==> src/rtl/uart_apb_tx_scheduler_if.sv <==
// uart_apb_tx_scheduler_if: requester handshake plus the APB master bus of the scheduler.
interface uart_apb_tx_scheduler_if #(parameter int N = 2);
  logic [N-1:0]   req_valid;
  logic [8*N-1:0] req_data;
  logic [N-1:0]   req_ready;
  logic           rsp_valid;
  logic [1:0]     rsp_id;
  logic [7:0]     rsp_data;
  logic           rsp_err;
  logic           busy;
  logic [31:0]    m_paddr;
  logic           m_psel;
  logic           m_penable;
  logic           m_pwrite;
  logic [31:0]    m_pwdata;
  logic [31:0]    m_prdata;
  logic           m_pready;
  modport master (
    input  req_valid, req_data, m_prdata, m_pready,
    output req_ready, rsp_valid, rsp_id, rsp_data, rsp_err, busy,
           m_paddr, m_psel, m_penable, m_pwrite, m_pwdata
  );
  modport slave (
    output req_valid, req_data, m_prdata, m_pready,
    input  req_ready, rsp_valid, rsp_id, rsp_data, rsp_err, busy,
           m_paddr, m_psel, m_penable, m_pwrite, m_pwdata
  );
endinterface

==> src/rtl/uart_apb_tx_scheduler.sv <==
// uart_apb_tx_scheduler: round-robin sharing of the APB UART loopback block among N byte producers.
module uart_apb_tx_scheduler #(
  parameter int N          = 2,
  parameter int POLL_LIMIT = 4096
) (
  input logic                        PCLK,
  input logic                        PRESETn,
  uart_apb_tx_scheduler_if.master    bus
);
  localparam int CW = $clog2(POLL_LIMIT);
  typedef enum logic [3:0] {
    INIT, IDLE, WR_DATA, WR_GO, POLL_TX, WR_STOP, POLL_RX, RD_RX, RESP, REC_RST, REC_EN
  } state_t;
  state_t        r_state, w_state;
  logic          r_psel, r_pen, w_psel, w_pen;
  logic [CW-1:0] r_cnt;
  logic [1:0]    r_last, r_id, w_gnt, w_gnt_hi, w_gnt_lo;
  logic [7:0]    r_byte, r_data, w_byte;
  logic          r_err, w_any_hi, w_grant, w_done, w_poll_last, w_wr;
  logic [1:0]    w_addr;
  logic [31:0]   w_wdata;
  // Prefer the lowest requester above the last grant, else wrap to the lowest one overall.
  always_comb begin
    w_gnt_hi = '0;
    w_gnt_lo = '0;
    w_any_hi = 1'b0;
    w_byte   = '0;
    for (int i = N - 1; i >= 0; i--) begin
      if (bus.req_valid[i]) w_gnt_lo = 2'(i);
      if (bus.req_valid[i] && i > int'(r_last)) begin
        w_gnt_hi = 2'(i);
        w_any_hi = 1'b1;
      end
    end
    w_gnt = w_any_hi ? w_gnt_hi : w_gnt_lo;
    for (int i = 0; i < N; i++) if (w_gnt == 2'(i)) w_byte = bus.req_data[8*i +: 8];
  end
  assign w_grant     = (r_state == IDLE) && |bus.req_valid;
  assign w_done      = r_psel & r_pen & bus.m_pready;
  assign w_poll_last = r_cnt == CW'(POLL_LIMIT - 1);
  always_comb begin
    w_state = r_state;
    case (r_state)
      INIT:    w_state = w_done ? IDLE : INIT;
      IDLE:    w_state = w_grant ? WR_DATA : IDLE;
      WR_DATA: w_state = w_done ? WR_GO : WR_DATA;
      WR_GO:   w_state = w_done ? POLL_TX : WR_GO;
      POLL_TX: w_state = !w_done ? POLL_TX : bus.m_prdata[1] ? WR_STOP : w_poll_last ? REC_RST : POLL_TX;
      WR_STOP: w_state = w_done ? POLL_RX : WR_STOP;
      POLL_RX: w_state = !w_done ? POLL_RX : bus.m_prdata[3] ? RD_RX : w_poll_last ? REC_RST : POLL_RX;
      RD_RX:   w_state = w_done ? RESP : RD_RX;
      REC_RST: w_state = w_done ? REC_EN : REC_RST;
      REC_EN:  w_state = w_done ? RESP : REC_EN;
      RESP:    w_state = IDLE;
      default: w_state = INIT;
    endcase
  end
  // A finished op flows straight into the next op's SETUP, so penable never stays high across ops.
  assign w_pen  = r_psel & (~r_pen | ~bus.m_pready);
  assign w_psel = (r_psel & ~w_done) | ~(w_state == IDLE || w_state == RESP);
  always_comb begin
    w_addr  = 2'd0;
    w_wr    = 1'b1;
    w_wdata = 32'h4;
    case (r_state)
      WR_DATA: begin
        w_addr  = 2'd2;
        w_wdata = {24'b0, r_byte};
      end
      WR_GO:   w_wdata = 32'h5;
      REC_RST: w_wdata = 32'hF;
      POLL_TX, POLL_RX: begin
        w_addr = 2'd1;
        w_wr   = 1'b0;
      end
      RD_RX: begin
        w_addr = 2'd3;
        w_wr   = 1'b0;
      end
      default: w_wdata = 32'h4;
    endcase
  end
  always_ff @(posedge PCLK or negedge PRESETn) begin
    if (!PRESETn) begin
      r_state <= INIT;
      r_psel  <= 1'b0;
      r_pen   <= 1'b0;
      r_cnt   <= '0;
      r_last  <= 2'(N - 1);
      r_id    <= '0;
      r_byte  <= '0;
      r_data  <= '0;
      r_err   <= 1'b0;
    end else begin
      r_state <= w_state;
      r_psel  <= w_psel;
      r_pen   <= w_pen;
      r_cnt   <= (w_state != r_state) ? '0 : w_done ? r_cnt + CW'(1) : r_cnt;
      if (w_grant) begin
        r_last <= w_gnt;
        r_id   <= w_gnt;
        r_byte <= w_byte;
      end
      if (r_state == POLL_RX && w_done && bus.m_prdata[3]) r_err <= bus.m_prdata[4];
      if (r_state == RD_RX && w_done) r_data <= bus.m_prdata[7:0];
      if (w_state == REC_RST && r_state != REC_RST) begin
        r_err  <= 1'b1;
        r_data <= '0;
      end
    end
  end
  assign bus.req_ready = w_grant ? N'(1) << w_gnt : '0;
  assign bus.rsp_valid = r_state == RESP;
  assign bus.rsp_id    = r_id;
  assign bus.rsp_data  = r_data;
  assign bus.rsp_err   = r_err;
  assign bus.busy      = r_state != IDLE;
  assign bus.m_psel    = r_psel;
  assign bus.m_penable = r_pen;
  assign bus.m_paddr   = r_psel ? {30'b0, w_addr} : '0;
  assign bus.m_pwrite  = r_psel & w_wr;
  assign bus.m_pwdata  = (r_psel && w_wr) ? w_wdata : '0;
endmodule
==> src/flat_wrapper.sv <==
// flat-port wrapper written by rule: the top's interface ports become plain ports
module uart_apb_tx_scheduler_flat 
#(
  parameter int N          = 2,
  parameter int POLL_LIMIT = 4096
)
  (PCLK, PRESETn, bus_req_valid, bus_req_data, bus_m_prdata, bus_m_pready, bus_req_ready, bus_rsp_valid, bus_rsp_id, bus_rsp_data, bus_rsp_err, bus_busy, bus_m_paddr, bus_m_psel, bus_m_penable, bus_m_pwrite, bus_m_pwdata);
  uart_apb_tx_scheduler_if #(.N(N)) bus_i ();
  input logic PCLK;
  input logic PRESETn;
  input wire logic [$bits(bus_i.req_valid)-1:0] bus_req_valid;
  input wire logic [$bits(bus_i.req_data)-1:0] bus_req_data;
  input wire logic [$bits(bus_i.m_prdata)-1:0] bus_m_prdata;
  input wire logic [$bits(bus_i.m_pready)-1:0] bus_m_pready;
  output wire logic [$bits(bus_i.req_ready)-1:0] bus_req_ready;
  output wire logic [$bits(bus_i.rsp_valid)-1:0] bus_rsp_valid;
  output wire logic [$bits(bus_i.rsp_id)-1:0] bus_rsp_id;
  output wire logic [$bits(bus_i.rsp_data)-1:0] bus_rsp_data;
  output wire logic [$bits(bus_i.rsp_err)-1:0] bus_rsp_err;
  output wire logic [$bits(bus_i.busy)-1:0] bus_busy;
  output wire logic [$bits(bus_i.m_paddr)-1:0] bus_m_paddr;
  output wire logic [$bits(bus_i.m_psel)-1:0] bus_m_psel;
  output wire logic [$bits(bus_i.m_penable)-1:0] bus_m_penable;
  output wire logic [$bits(bus_i.m_pwrite)-1:0] bus_m_pwrite;
  output wire logic [$bits(bus_i.m_pwdata)-1:0] bus_m_pwdata;
  assign bus_i.req_valid = bus_req_valid;
  assign bus_i.req_data = bus_req_data;
  assign bus_i.m_prdata = bus_m_prdata;
  assign bus_i.m_pready = bus_m_pready;
  assign bus_req_ready = bus_i.req_ready;
  assign bus_rsp_valid = bus_i.rsp_valid;
  assign bus_rsp_id = bus_i.rsp_id;
  assign bus_rsp_data = bus_i.rsp_data;
  assign bus_rsp_err = bus_i.rsp_err;
  assign bus_busy = bus_i.busy;
  assign bus_m_paddr = bus_i.m_paddr;
  assign bus_m_psel = bus_i.m_psel;
  assign bus_m_penable = bus_i.m_penable;
  assign bus_m_pwrite = bus_i.m_pwrite;
  assign bus_m_pwdata = bus_i.m_pwdata;
  uart_apb_tx_scheduler #(.N(N), .POLL_LIMIT(POLL_LIMIT)) u_core (.PCLK(PCLK), .PRESETn(PRESETn), .bus(bus_i));
endmodule
==> config.mk <==
export PLATFORM = ihp-sg13g2
export DESIGN_NAME = uart_apb_tx_scheduler_flat
export DESIGN_NICKNAME = d
export VERILOG_FILES = /design/src/rtl/uart_apb_tx_scheduler_if.sv /design/src/rtl/uart_apb_tx_scheduler.sv /design/src/flat_wrapper.sv
export SDC_FILE = /design/constraint.sdc
export NUM_CORES = 1
export LEC_CHECK = 0
export ABC_AREA = 1
export BUFFER_PORTS_ARGS = -buffer_cell sg13g2_buf_2
export CAP_MARGIN = 20
export CORE_UTILIZATION = 40
export DETAILED_ROUTE_END_ITERATION = 10
export PLACE_DENSITY = 0.8
export SLEW_MARGIN = 0
export SYNTH_ARGS = -nofsm -noshare
export SYNTH_HDL_FRONTEND = slang
export SYNTH_SLANG_ARGS = --single-unit
==> constraint.sdc <==
create_clock -name PCLK -period 2.6 [get_ports PCLK]
set_input_delay 0.52 -clock PCLK [delete_from_list [all_inputs] [get_ports PCLK]]
set_output_delay 0.52 -clock PCLK [all_outputs]
set_load 0.01 [all_outputs]
### Yosys cells after proc, flatten, opt, wreduce, memory -nomap -nowiden

Cells that the tools add are included.

| operators by class | value |
|---|---|
| $add $sub $neg | 1 |
| $lt $le $gt $ge | 1 |
| eq/ne operators | 18 |
| shifts and indexed selects | 1 |
| multiplexer cells | 34 |
| bitwise gates (word level) | 11 |
| reduce and logical (&&, ||, !) cells | 16 |

Operators with widths:

| operator | number |
|---|---|
| one-hot mux 4 bit (11 select lines) | 1 |
| two-way mux 8 bit | 5 |
| two-way mux 4 bit | 7 |
| two-way mux 12 bit | 2 |
| one-hot mux 8 bit (3 select lines) | 1 |
| equality test 4 bit (second input constant) | 5 |
| equality test 4 x 3 -> 1 bit (second input constant) | 4 |
| two-way mux 2 bit | 8 |
| adder 12 x 1 -> 12 bit (second input constant) | 1 |
| equality test 12 bit (second input constant) | 1 |
| equality test 4 x 1 -> 1 bit (second input constant) | 2 |
| equality test 4 x 2 -> 1 bit (second input constant) | 2 |
| two-way mux 1 bit | 8 |
| logical AND 1 bit | 7 |
| one-hot mux 2 bit (3 select lines) | 1 |
| nonzero test 2 bit | 3 |
| AND 1 bit | 5 |
| zero test 4 bit | 1 |
| inequality test 4 x 1 -> 1 bit (second input constant) | 1 |
| inequality test 4 bit | 1 |
| inequality test 4 bit (second input constant) | 1 |
| inverter 1 bit | 4 |
| OR reduction 2 bit | 2 |
| two-way mux 3 bit | 1 |
| 7 further kinds | 8 |

| storage, ports and cells | value |
|---|---|
| bits in registers | 39 |
| input bits | 53 |
| output and inout bits | 82 |

### Longest topological paths before layout

Gate-level depths: netlist (run 1).

| logic depth | value |
|---|---|
| depth in word-level cells | 9 |
| mapped depth | 12 |
| depth with buffers taken out | 12 |

### Least setup slack after synthesis (run 1)

Ideal clock, no wire load.

| timing | value |
|---|---|
| path type | input-to-reg |
| start point | input port bus_m_pready |
| end point | register u_core.r_cnt[10] |
| arrival | 1.881 ns |
| required time | 2.480 ns |
| setup slack | 0.600 ns |
| stages | 10 |
| cell sequence | nand2_1 -> nor2_2 -> nand4_1 -> nor3_2 -> nand4_1 -> o21ai_1 -> xnor2_1 -> nand3_1 -> buf_4 -> nor2b_2 |

| on the way | value |
|---|---|
| longest elaborated chain between the ends | 5 |
| elaborated cells on any way between the ends | 14 |

RTL lines:

| item | RTL line | text |
|---|---|---|
| start, declared | flat_wrapper.sv:14 | `input wire logic [$bits(bus_i.m_pready)-1:0] bus_m_pready;` |
| AND 1 bit * | uart_apb_tx_scheduler.sv:39 | `assign w_done = r_psel & r_pen & bus.m_pready;` |
| two-way mux 2 bit, or another cell as far along | uart_apb_tx_scheduler.sv:49, uart_apb_tx_scheduler.sv:52 |  |
| one-hot mux 4 bit (11 select lines) * | uart_apb_tx_scheduler.sv:43 | `case (r_state)` |
| named net u_core.w_state[0] | uart_apb_tx_scheduler.sv:14 | `state_t r_state, w_state;` |
| inequality test 4 bit * | uart_apb_tx_scheduler.sv:98 | `r_cnt <= (w_state != r_state) ? '0 : w_done ? r_cnt + CW'(1) : r_cnt;` |
| two-way mux 12 bit / nonzero test 2 bit (equally long branches) | n/a |  |
| end signal, assigned | uart_apb_tx_scheduler.sv:98 |  |
| end, declared | uart_apb_tx_scheduler.sv:16 | `logic [CW-1:0] r_cnt;` |

Mark *: on every way through the listed nets, which the timed path passes. The rest lies on a longest branch.
A chain may end at the register's enable or synchronous reset.

### Worst setup path in the final report (run 1)

Ends and elaborated chain as after synthesis.

==> flow_metrics.py, run 1 <==
metrics = {
    "setup_path": {
        "critPathKind": "primary input to flip-flop",
        "reg2reg_from": "u_core.bus.m_psel",
        "start_kind": "primary input",
        "cp.required_ns": 2.71,
        "r2r_end": "u_core.r_cnt[10]",
        "worstPathMaxFanout": 6,
        "crit_path_start": "bus_m_pready",
        "r2r_cells": 10,
        "crit_end": "u_core.r_cnt[10]",
        "endpoint_kind": "flip-flop",
        "arrival_ns": 2.38,
        "reg2reg_slack_ns": 0.43,
    },
    "global_routing": {
        "grt_max_degree": 9,
        "gr-total-overflow": 0,
        "grt_util_all_layers": 0.06560,
        "grt_pass1_vias": 1975,
        "grt_pass1_wl_mm": 12.97,
        "antenna_found_initial": 0,
    },
    "route": {
        "wl_per_cell_um": 23.16,
        "antenna_left": 0,
        "first_iter_violations": 148,
        "drt-total-wl_mm": 8.849,
        "first_pass_iters": 4,
        "viasPerCell": 5.262,
        "route.detailed.drc": 0,
        "via_count": 2010,
    },
    "die": {
        "die_area_um2": 18350,
        "ioPinCount": 135,
        "die_w_um": 135.5,
        "die_y_um": 135.5,
        "tap_cells": 0,
        "core_um2": 9812,
        "rows": 26,
        "initial_core_util": 0.4114,
    },
    "clock_tree": {
        "cts.clk_slew.worst_paths_ns": 0.04,
        "cts_hold_buf": 0,
        "clkSinkCount": 37,
        "clock_latency_ns": 0.23,
        "clock_path_buffers": 2,
        "cts_root_buf": "buf_4",
        "post-cts-setup-buffers": 0,
        "cts_tree": "done",
        "cts.repair.resized": 0,
        "htree_num_levels": 3,
        "cts_buffers": 9,
    },
    "pwr": {
        "powerDensity_nw_per_um2": 433.2,
        "ir_drop_uv": 3741,
        "p_leak_nw": 333.4,
    },
    "logic_synthesis": {
        "syn_area_per_cell_um2": 13.32,
        "ys_seq_elements": 37,
        "synth_warnings": 1,
        "synth.yosys.seq_area_share": 0.4490,
        "ys_top_cells_by_area": "dfrbpq_1 (45%), buf_1 (10%), nand2_1 (6.5%)",
        "ys_types": 25,
        "synth_most_common_cell": "buf_1",
        "synth_top_flop_cell": "dfrbpq_1",
        "synth_compound_area_frac": 0.1240,
        "synth-xor-area-share": 0.02517,
        "synth_top_area_frac": 0.4490,
        "syn_area_um2": 4037,
        "synth_top_area_cell": "dfrbpq_1",
        "yosys.area_share.simple": 0.2382,
        "muxShareOfSynthArea": 0,
        "synth_comb_area_leader": "simple AND/OR/NAND/NOR gates",
        "syn-instance-count": 303,
        "synth_top_cells_by_count": "buf_1 (56), inv_1 (40), dfrbpq_1 (37), nand2_1 (36), o21ai_1 (22)",
    },
    "run_status": {
        "status": "completed",
    },
    "placed_design": {
        "portBuffers": 55,
        "dp_hpwl_mm": 7.341,
        "place_inst": 370,
        "routabilityCongestion": 0.5741,
    },
    "finish": {
        "diodes": 0,
        "nFillCells": 598,
        "areaGrowthSynthToFinish_pct": 17.80,
        "fin_cells": 382,
        "final_nets": 434,
        "drive_gt1_frac": 0.2068,
    },
    "timing": {
        "slew_headroom": 0.8818,
        "rsz0062_at_grt": "no",
        "min_period_over_period": 0.8743,
        "drv_fanout": 0,
        "period_needed_ns": 2.273,
        "clock.fmax_ghz": 0.4399,
        "finalSetupViolations": 0,
        "maxSlewViolCount": 0,
        "setup_tns_ns": 0,
        "worst_slew_pin_slew_ns": 0.2963,
        "fin_skew_ns": 0.004049,
        "hold_violations": 0,
    },
    "run": {
        "maxCapViolCount": 0,
    },
    "hold_path": {
        "hold_class": "flip-flop to flip-flop",
    },
}
-- worst min-delay path by stage --
stage	start	to	slack, ns	cells past startpoint
floorplan	u_core.r_last[0]	u_core.r_last[0]	0.28	2
global placement	u_core.bus.rsp_data[2]	u_core.bus.rsp_data[2]	0.28	2
detailed placement	u_core.bus.rsp_data[6]	u_core.bus.rsp_data[6]	0.28	2
CTS	u_core.bus.rsp_data[6]	u_core.bus.rsp_data[6]	0.29	2
global route	u_core.bus.rsp_data[6]	u_core.bus.rsp_data[6]	0.30	2
finish	u_core.bus.rsp_data[6]	u_core.bus.rsp_data[6]	0.29	2
-- worst max-delay path, stage by stage --
cell and delay, ns:
buf_2 0.06, nand2_1 0.06, nor2_2 0.13, nand4_1 0.31
nor3_2 0.18, nand4_1 0.30, o21ai_1 0.30, xnor2_1 0.15
nand3_1 0.12, buf_1 0.18, nor2b_2 0.07
-- stage by stage --
stage	util	power [mW]	worst slack [ns]	hold slack [ns]	area, um2
detailed placement	0.4697	1.809	0.1124	0.2817	4609
global route	0.4847	2.200	0.1119	0.3040	4756
CTS	0.4847	2.067	0.3449	0.2938	4756
floorplan	-	1.547	0.5998	0.2816	4429
finish	0.4847	2.060	0.3268	0.2917	4756
global placement	0.4697	1.777	0.2061	0.2766	4609
-- logic make-up (layout without fill, tap and decap cells) --
group | Yosys count | in the layout
AND/OR/NAND/NOR | 108 | 108
AO/OA/AOI/OAI | 52 | 52
buffers and inverters | 98 | 123
flip-flops | 37 | 37
other | 1 | 55
XOR/XNOR | 7 | 7
-- flip-flops by register name, summed over array words and instances, names as in the netlist --
register / flops
u_core.r_cnt: 12
u_core.bus.rsp_data: 8
u_core.r_byte: 8
u_core.r_state: 4
u_core.bus.m_penable: 1
u_core.bus.m_psel: 1
u_core.bus.rsp_err: 1
u_core.bus.rsp_id: 1
u_core.r_last: 1
-- cell type report --
| type | instances | area [um2] | area share |
|---|---|---|---|
| clock inverters | 3 | 16.33 | 0.003434 |
| inverters | 40 | 217.7 | 0.04578 |
| multi-input cells | 167 | 1564 | 0.3289 |
| flip-flops and latches | 37 | 1813 | 0.3812 |
| repair buffers | 71 | 615.1 | 0.1293 |
| clock buffers | 9 | 130.6 | 0.02747 |
| tie cells | 55 | 399.2 | 0.08394 |
-- per-layer routing --
layer	GRT usage	part of all wire	vias up	wire length, um
Metal5	0	0	-	0
Metal4	0	0.042	0	373
Metal3	0.09529	0.42	76	3708
Metal2	0.1766	0.54	877	4766
Metal1	-	-	1057	-
-- layout by cell type (no fill, tap or decap) --
master and instances:
a21o_1 1, a21oi_1 19, a221oi_1 2, a22oi_1 8, and3_1 4, buf_1 16
buf_2 55, buf_4 9, dfrbpq_1 37, inv_1 43, nand2_1 36, nand2_2 2
nand2b_1 5, nand3_1 10, nand4_1 3, nor2_1 20, nor2_2 1, nor2b_1 4
nor2b_2 10, nor3_1 7, nor3_2 2, nor4_1 4, o21ai_1 22, tielo 55
xnor2_1 5, xor2_1 2
-- power breakdown --
| group | internal, mW | switching [mW] |
|---|---|---|
| combinational | 0.266 | 0.447 |
| sequential | 1.02 | 0.0677 |
| clock | 0.130 | 0.130 |
| total | 1.41 | 0.645 |
Note: power is estimated with default switching activity, not from simulation.
==> inputs of run 2 (changes only) <==
==> constraint.sdc (replaced) <==
create_clock -name PCLK -period 2.3 [get_ports PCLK]
set_input_delay 0.46 -clock PCLK [delete_from_list [all_inputs] [get_ports PCLK]]
set_output_delay 0.46 -clock PCLK [all_outputs]
set_load 0.01 [all_outputs]
==> run 2 against run 1 <==
  * Flip-flop and latch count stayed put
  * Register-to-register slack better by 0.04 ns
  * Clock skew fell by 0.00098 ns
  * Total power increased by 13%
  * Non-clock buffer count is 4 higher
  * Global-route usage decreased by 0.19 points
  * Sequential share of layout area fell by 0.26 points
  * Die area unchanged
  * Final area rose by 0.69%
==> flow_metrics.py, run 2 (synthesis results as in run 1) <==
metrics = {
    "route": {
        "wl_per_cell_um": 22.05,
        "viasPerCell": 5.013,
        "first_pass_iters": 4,
        "route.detailed.drc": 0,
        "drt-total-wl_mm": 8.512,
        "via_count": 1935,
        "antenna_left": 0,
        "first_iter_violations": 102,
    },
    "die": {
        "tap_cells": 0,
        "ioPinCount": 135,
        "die_area_um2": 18350,
        "die_w_um": 135.5,
        "die_y_um": 135.5,
        "initial_core_util": 0.4114,
        "rows": 26,
        "core_um2": 9812,
    },
    "global_routing": {
        "gr-total-overflow": 0,
        "antenna_found_initial": 0,
        "grt_pass1_wl_mm": 12.71,
        "grt_util_all_layers": 0.06369,
        "grt_pass1_vias": 2025,
        "grt_max_degree": 9,
    },
    "clock_tree": {
        "clock_path_buffers": 2,
        "cts.repair.resized": 0,
        "post-cts-setup-buffers": 0,
        "htree_num_levels": 3,
        "clkSinkCount": 37,
        "cts_tree": "done",
        "cts_hold_buf": 0,
        "cts_root_buf": "buf_4",
        "cts_buffers": 9,
        "cts.clk_slew.worst_paths_ns": 0.04,
        "clock_latency_ns": 0.22,
    },
    "hold_path": {
        "hold_class": "flip-flop to flip-flop",
        "min_path_cells": 2,
    },
    "finish": {
        "mostFrequentLayoutCells": "buf_2 (57), tielo (55), inv_1 (43), dfrbpq_1 (37), nand2_1 (36)",
        "fin_util": 0.4880,
        "final_cell_area_um2": 4788,
        "areaGrowthSynthToFinish_pct": 18.61,
        "final_nets": 438,
        "drive_gt1_frac": 0.2098,
        "layout_commonest_cell": "buf_2",
        "largest_reg_flops": 12,
        "diodes": 0,
        "regMostFlops": "u_core.r_cnt",
    },
    "timing": {
        "rsz0062_at_grt": "no",
        "worst_slew_pin_slew_ns": 0.2742,
        "slew_headroom": 0.8906,
        "drv_fanout": 0,
        "setup_tns_ns": 0,
        "fin_skew_ns": 0.003066,
        "hold_violations": 0,
        "timing.final.ws_setup_ns": 0.4414,
        "period_needed_ns": 1.859,
        "maxSlewViolCount": 0,
        "finalSetupViolations": 0,
        "clock.fmax_ghz": 0.5380,
        "min_period_over_period": 0.8081,
    },
    "placed_design": {
        "routabilityCongestion": 0.5622,
        "dp_hpwl_mm": 7.190,
        "portBuffers": 55,
        "dpl_cell_area_um2": 4641,
        "detailedPlace.worstSlack_ns": 0.2112,
    },
    "setup_path": {
        "endpoint_kind": "flip-flop",
        "start_kind": "primary input",
        "critPathKind": "primary input to flip-flop",
        "worstPathMaxFanout": 6,
        "r2r_cells": 10,
        "cp.required_ns": 2.40,
        "arrival_ns": 1.96,
    },
    "run_status": {
        "status": "completed",
    },
    "pwr": {
        "powerDensity_nw_per_um2": 487.3,
        "ir_drop_uv": 3588,
        "p_leak_nw": 334.4,
    },
    "run": {
        "maxCapViolCount": 0,
    },
}
-- run 2: cell types whose count changed in the layout (fill, tap and decap cells not counted) --
cell   before  now
buf_2      55   57
buf_1      16   18
-- run 2: worst max-delay path, stage by stage --
cell and delay (ns):
buf_2 0.06, nand2_1 0.06, nor2_2 0.07, nand4_1 0.16, nor3_2 0.14, nand4_1 0.26
o21ai_1 0.22, xnor2_1 0.13, nand3_1 0.13, buf_1 0.19, nor2b_2 0.06
-- run 2: stage by stage --
stage | power (mW) | hold WS (ns) | std cells
after global placement | 2.014 | 0.2766 | 374
after global routing | 2.489 | 0.3011 | 386
after floorplan | 1.748 | 0.2816 | 357
after CTS | 2.344 | 0.2947 | 386
after detailed placement | 2.051 | 0.2833 | 374
final | 2.333 | 0.2882 | 386
-- run 2: where the power goes --
group / total (mW) / switching (mW) / internal [mW]
sequential: 1.23 / 0.0785 / 1.15
combinational: 0.816 / 0.509 / 0.307
clock: 0.287 / 0.139 / 0.147
-- run 2: metal layers --
layer	GRT usage	wire, um
Metal2	0.1650	4555
Metal3	0.09746	3622
Metal4	0	331
Metal5	0	3
-- run 2: final cells by class --
class	count	area (um2)
clock buffers	9	130.6
clock inverters	3	16.33
fillers	583	5024
inverters	40	217.7
multi-input cells	167	1564
flip-flops and latches	37	1813
tie cells	55	399.2
repair buffers	75	647.7
-- run 2: path summary, 6_finish.rpt --
check                                        from                endpoint  slack (ns)
min reg2reg                u_core.bus.rsp_data[7]  u_core.bus.rsp_data[7]        0.29
min in group asynchronous                 PRESETn         u_core.r_cnt[8]        0.47
max                                  bus_m_pready        u_core.r_cnt[10]        0.44
min                        u_core.bus.rsp_data[7]  u_core.bus.rsp_data[7]        0.29
max reg2reg                     u_core.bus.m_psel        u_core.r_cnt[10]        0.47
max in group asynchronous                 PRESETn        u_core.r_byte[7]        1.30
==> inputs of run 3 (changes only) <==
--- a/config.mk
+++ b/config.mk
@@ -10,7 +10,7 @@
 export CAP_MARGIN = 20
 export CORE_UTILIZATION = 40
 export DETAILED_ROUTE_END_ITERATION = 10
-export PLACE_DENSITY = 0.8
+export PLACE_DENSITY = 0.83
 export SLEW_MARGIN = 0
 export SYNTH_ARGS = -nofsm -noshare
 export SYNTH_HDL_FRONTEND = slang
==> constraint.sdc (replaced) <==
create_clock -name PCLK -period 1.7 [get_ports PCLK]
set_input_delay 0.34 -clock PCLK [delete_from_list [all_inputs] [get_ports PCLK]]
set_output_delay 0.34 -clock PCLK [all_outputs]
set_load 0.01 [all_outputs]
==> run 3 against run 2 <==
  * Non-clock buffer count up 21
  * Flip-flop and latch count unchanged
  * Register-to-register slack worse by 0.38 ns
  * Sequential power up 36%
  * Via count up 9.9%
  * Global-route usage up 0.31 points
  * Final cell count up 5.4%
  * Wire length up 5.9%
  * Core utilization up 2.4 points
  * Combinational power up 58%
  * Critical path type is now flip-flop to flip-flop
  * Critical endpoint is now u_core.r_cnt[8]
  * Largest power group unchanged
  * Highest routed layer is now Metal4
==> flow_metrics.py, run 3 (synthesis results as in run 1) <==
metrics = {
    "placed_design": {
        "detailedPlace.worstSlack_ns": -0.07513,
        "portBuffers": 55,
        "dp_hpwl_mm": 7.340,
        "dpl_cell_area_um2": 4810,
        "place_inst": 391,
        "routabilityCongestion": 0.5220,
    },
    "route": {
        "first_pass_iters": 4,
        "viasPerCell": 5.224,
        "antenna_left": 0,
        "drt-total-wl_mm": 9.013,
        "wl_per_cell_um": 22.14,
        "route.detailed.drc": 0,
        "via_count": 2126,
        "first_iter_violations": 157,
    },
    "clock_tree": {
        "clock_path_buffers": 2,
        "cts_hold_buf": 0,
        "cts_buffers": 9,
        "clkSinkCount": 37,
        "cts.clk_slew.worst_paths_ns": 0.04,
        "cts_root_buf": "buf_4",
        "htree_num_levels": 3,
        "clock_latency_ns": 0.22,
        "cts_tree": "done",
    },
    "timing": {
        "hold_violations": 0,
        "drv_fanout": 0,
        "fin_skew_ns": 0.007467,
        "min_period_over_period": 0.9497,
        "maxSlewViolCount": 0,
        "period_needed_ns": 1.615,
        "finalSetupViolations": 0,
        "slew_headroom": 0.8858,
        "timing.final.ws_setup_ns": 0.08543,
        "worst_slew_pin_slew_ns": 0.2864,
        "clock.fmax_ghz": 0.6194,
    },
    "finish": {
        "drive_gt1_frac": 0.2334,
        "fin_util": 0.5122,
        "regMostFlops": "u_core.r_cnt",
        "largest_reg_flops": 12,
        "final_nets": 459,
        "areaGrowthSynthToFinish_pct": 24.49,
        "final_cell_area_um2": 5026,
        "mostFrequentLayoutCells": "tielo (55), buf_2 (55), inv_1 (42), buf_1 (36), nand2_1 (35)",
        "nFillCells": 587,
        "fin_cells": 407,
        "register_area_um2": 1818,
        "multi_input_area_um2": 1600,
        "diodes": 0,
    },
    "setup_path": {
        "worstPathMaxFanout": 6,
        "start_kind": "flip-flop",
        "endpoint_kind": "flip-flop",
        "critPathKind": "flip-flop to flip-flop",
        "arrival_ns": 1.71,
        "cp.required_ns": 1.80,
    },
    "pwr": {
        "ir_drop_uv": 8499,
        "powerDensity_nw_per_um2": 668.3,
        "finalPower_mw": 3.359,
        "p_leak_nw": 320.9,
    },
    "global_routing": {
        "grt_pass1_wl_mm": 13.44,
        "gr-total-overflow": 0,
        "grt_util_all_layers": 0.06684,
        "antenna_found_initial": 0,
        "grt_max_degree": 9,
        "grt_pass1_vias": 2104,
    },
    "die": {
        "rows": 26,
        "initial_core_util": 0.4114,
        "die_y_um": 135.5,
        "tap_cells": 0,
        "ioPinCount": 135,
        "die_area_um2": 18350,
        "core_um2": 9812,
        "die_w_um": 135.5,
    },
    "run_status": {
        "status": "completed",
    },
    "hold_path": {
        "hold_class": "primary input to flip-flop",
    },
    "run": {
        "maxCapViolCount": 0,
    },
}
## run 3: cell types whose count changed in the layout (fill, tap and decap cells not counted), sizes merged
cell,before,now
buf,84,105
## run 3: cell type report
type / instances / share of cell area
Multi-Input combinational cell: 167 / 0.3184
Clock inverter: 3 / 0.003249
Inverter: 40 / 0.04368
Clock buffer: 9 / 0.02599
Sequential cell: 37 / 0.3617
Timing Repair Buffer: 96 / 0.1675
Tie cell: 55 / 0.07942
## run 3: per-layer routing
layer   track usage  routed length (um)  up-vias  part of all wire
Metal4     0.002832                 356        0             0.039
Metal5            0                   0        -                 0
Metal1            -                   -     1108                 -
Metal3      0.09824                3500       76              0.39
Metal2       0.1756                5156      942              0.57
## run 3: critical path, stage by stage, from the launching register on
cell and delay, ns:
dfrbpq_2 0.20, inv_2 0.05, nor2_2 0.07, nand4_1 0.19, nor3_2 0.14, nand4_1 0.13
buf_4 0.13, o21ai_1 0.13, xnor2_1 0.12, nand3_1 0.09, buf_4 0.11, buf_4 0.09
nor2b_2 0.05
## run 3: metrics by stage
step	hold WS, ns	setup TNS (ns)
floorplan	0.2816	-1.814
global placement	0.2768	-0.2049
detailed placement	0.2809	-0.8180
CTS	0.2763	0
global route	0.2594	-0.05319
finish	0.2893	0
## run 3: what timing repair did
item / 4_1_cts / 5_1_grt
endpoints found under the setup margin: 2 / 30
endpoints found under the hold margin: 0 / 0
gates resized for setup: 0 / 10
pin swaps: 1 / 6
setup buffers: 1 / 3
## run 3: where the power goes
group	total, mW	internal (mW)	switching (mW)
logic	1.29	0.555	0.739
clock network	0.396	0.199	0.197
registers	1.67	1.56	0.107
total	3.36	2.32	1.04
## run 3: worst paths after layout
path                                   startpoint                      to  slack (ns)  cells after the start
min in group asynchronous                 PRESETn         u_core.r_cnt[0]        0.36                      1
setup / recovery                u_core.bus.m_psel         u_core.r_cnt[8]        0.09                     12
setup reg to reg                u_core.bus.m_psel         u_core.r_cnt[8]        0.09                     12
hold reg to reg            u_core.bus.rsp_data[4]  u_core.bus.rsp_data[4]        0.29                      2
hold / removal                    bus_req_data[0]        u_core.r_byte[0]        0.29                      3
max in group asynchronous                 PRESETn        u_core.r_byte[6]        1.03                      2
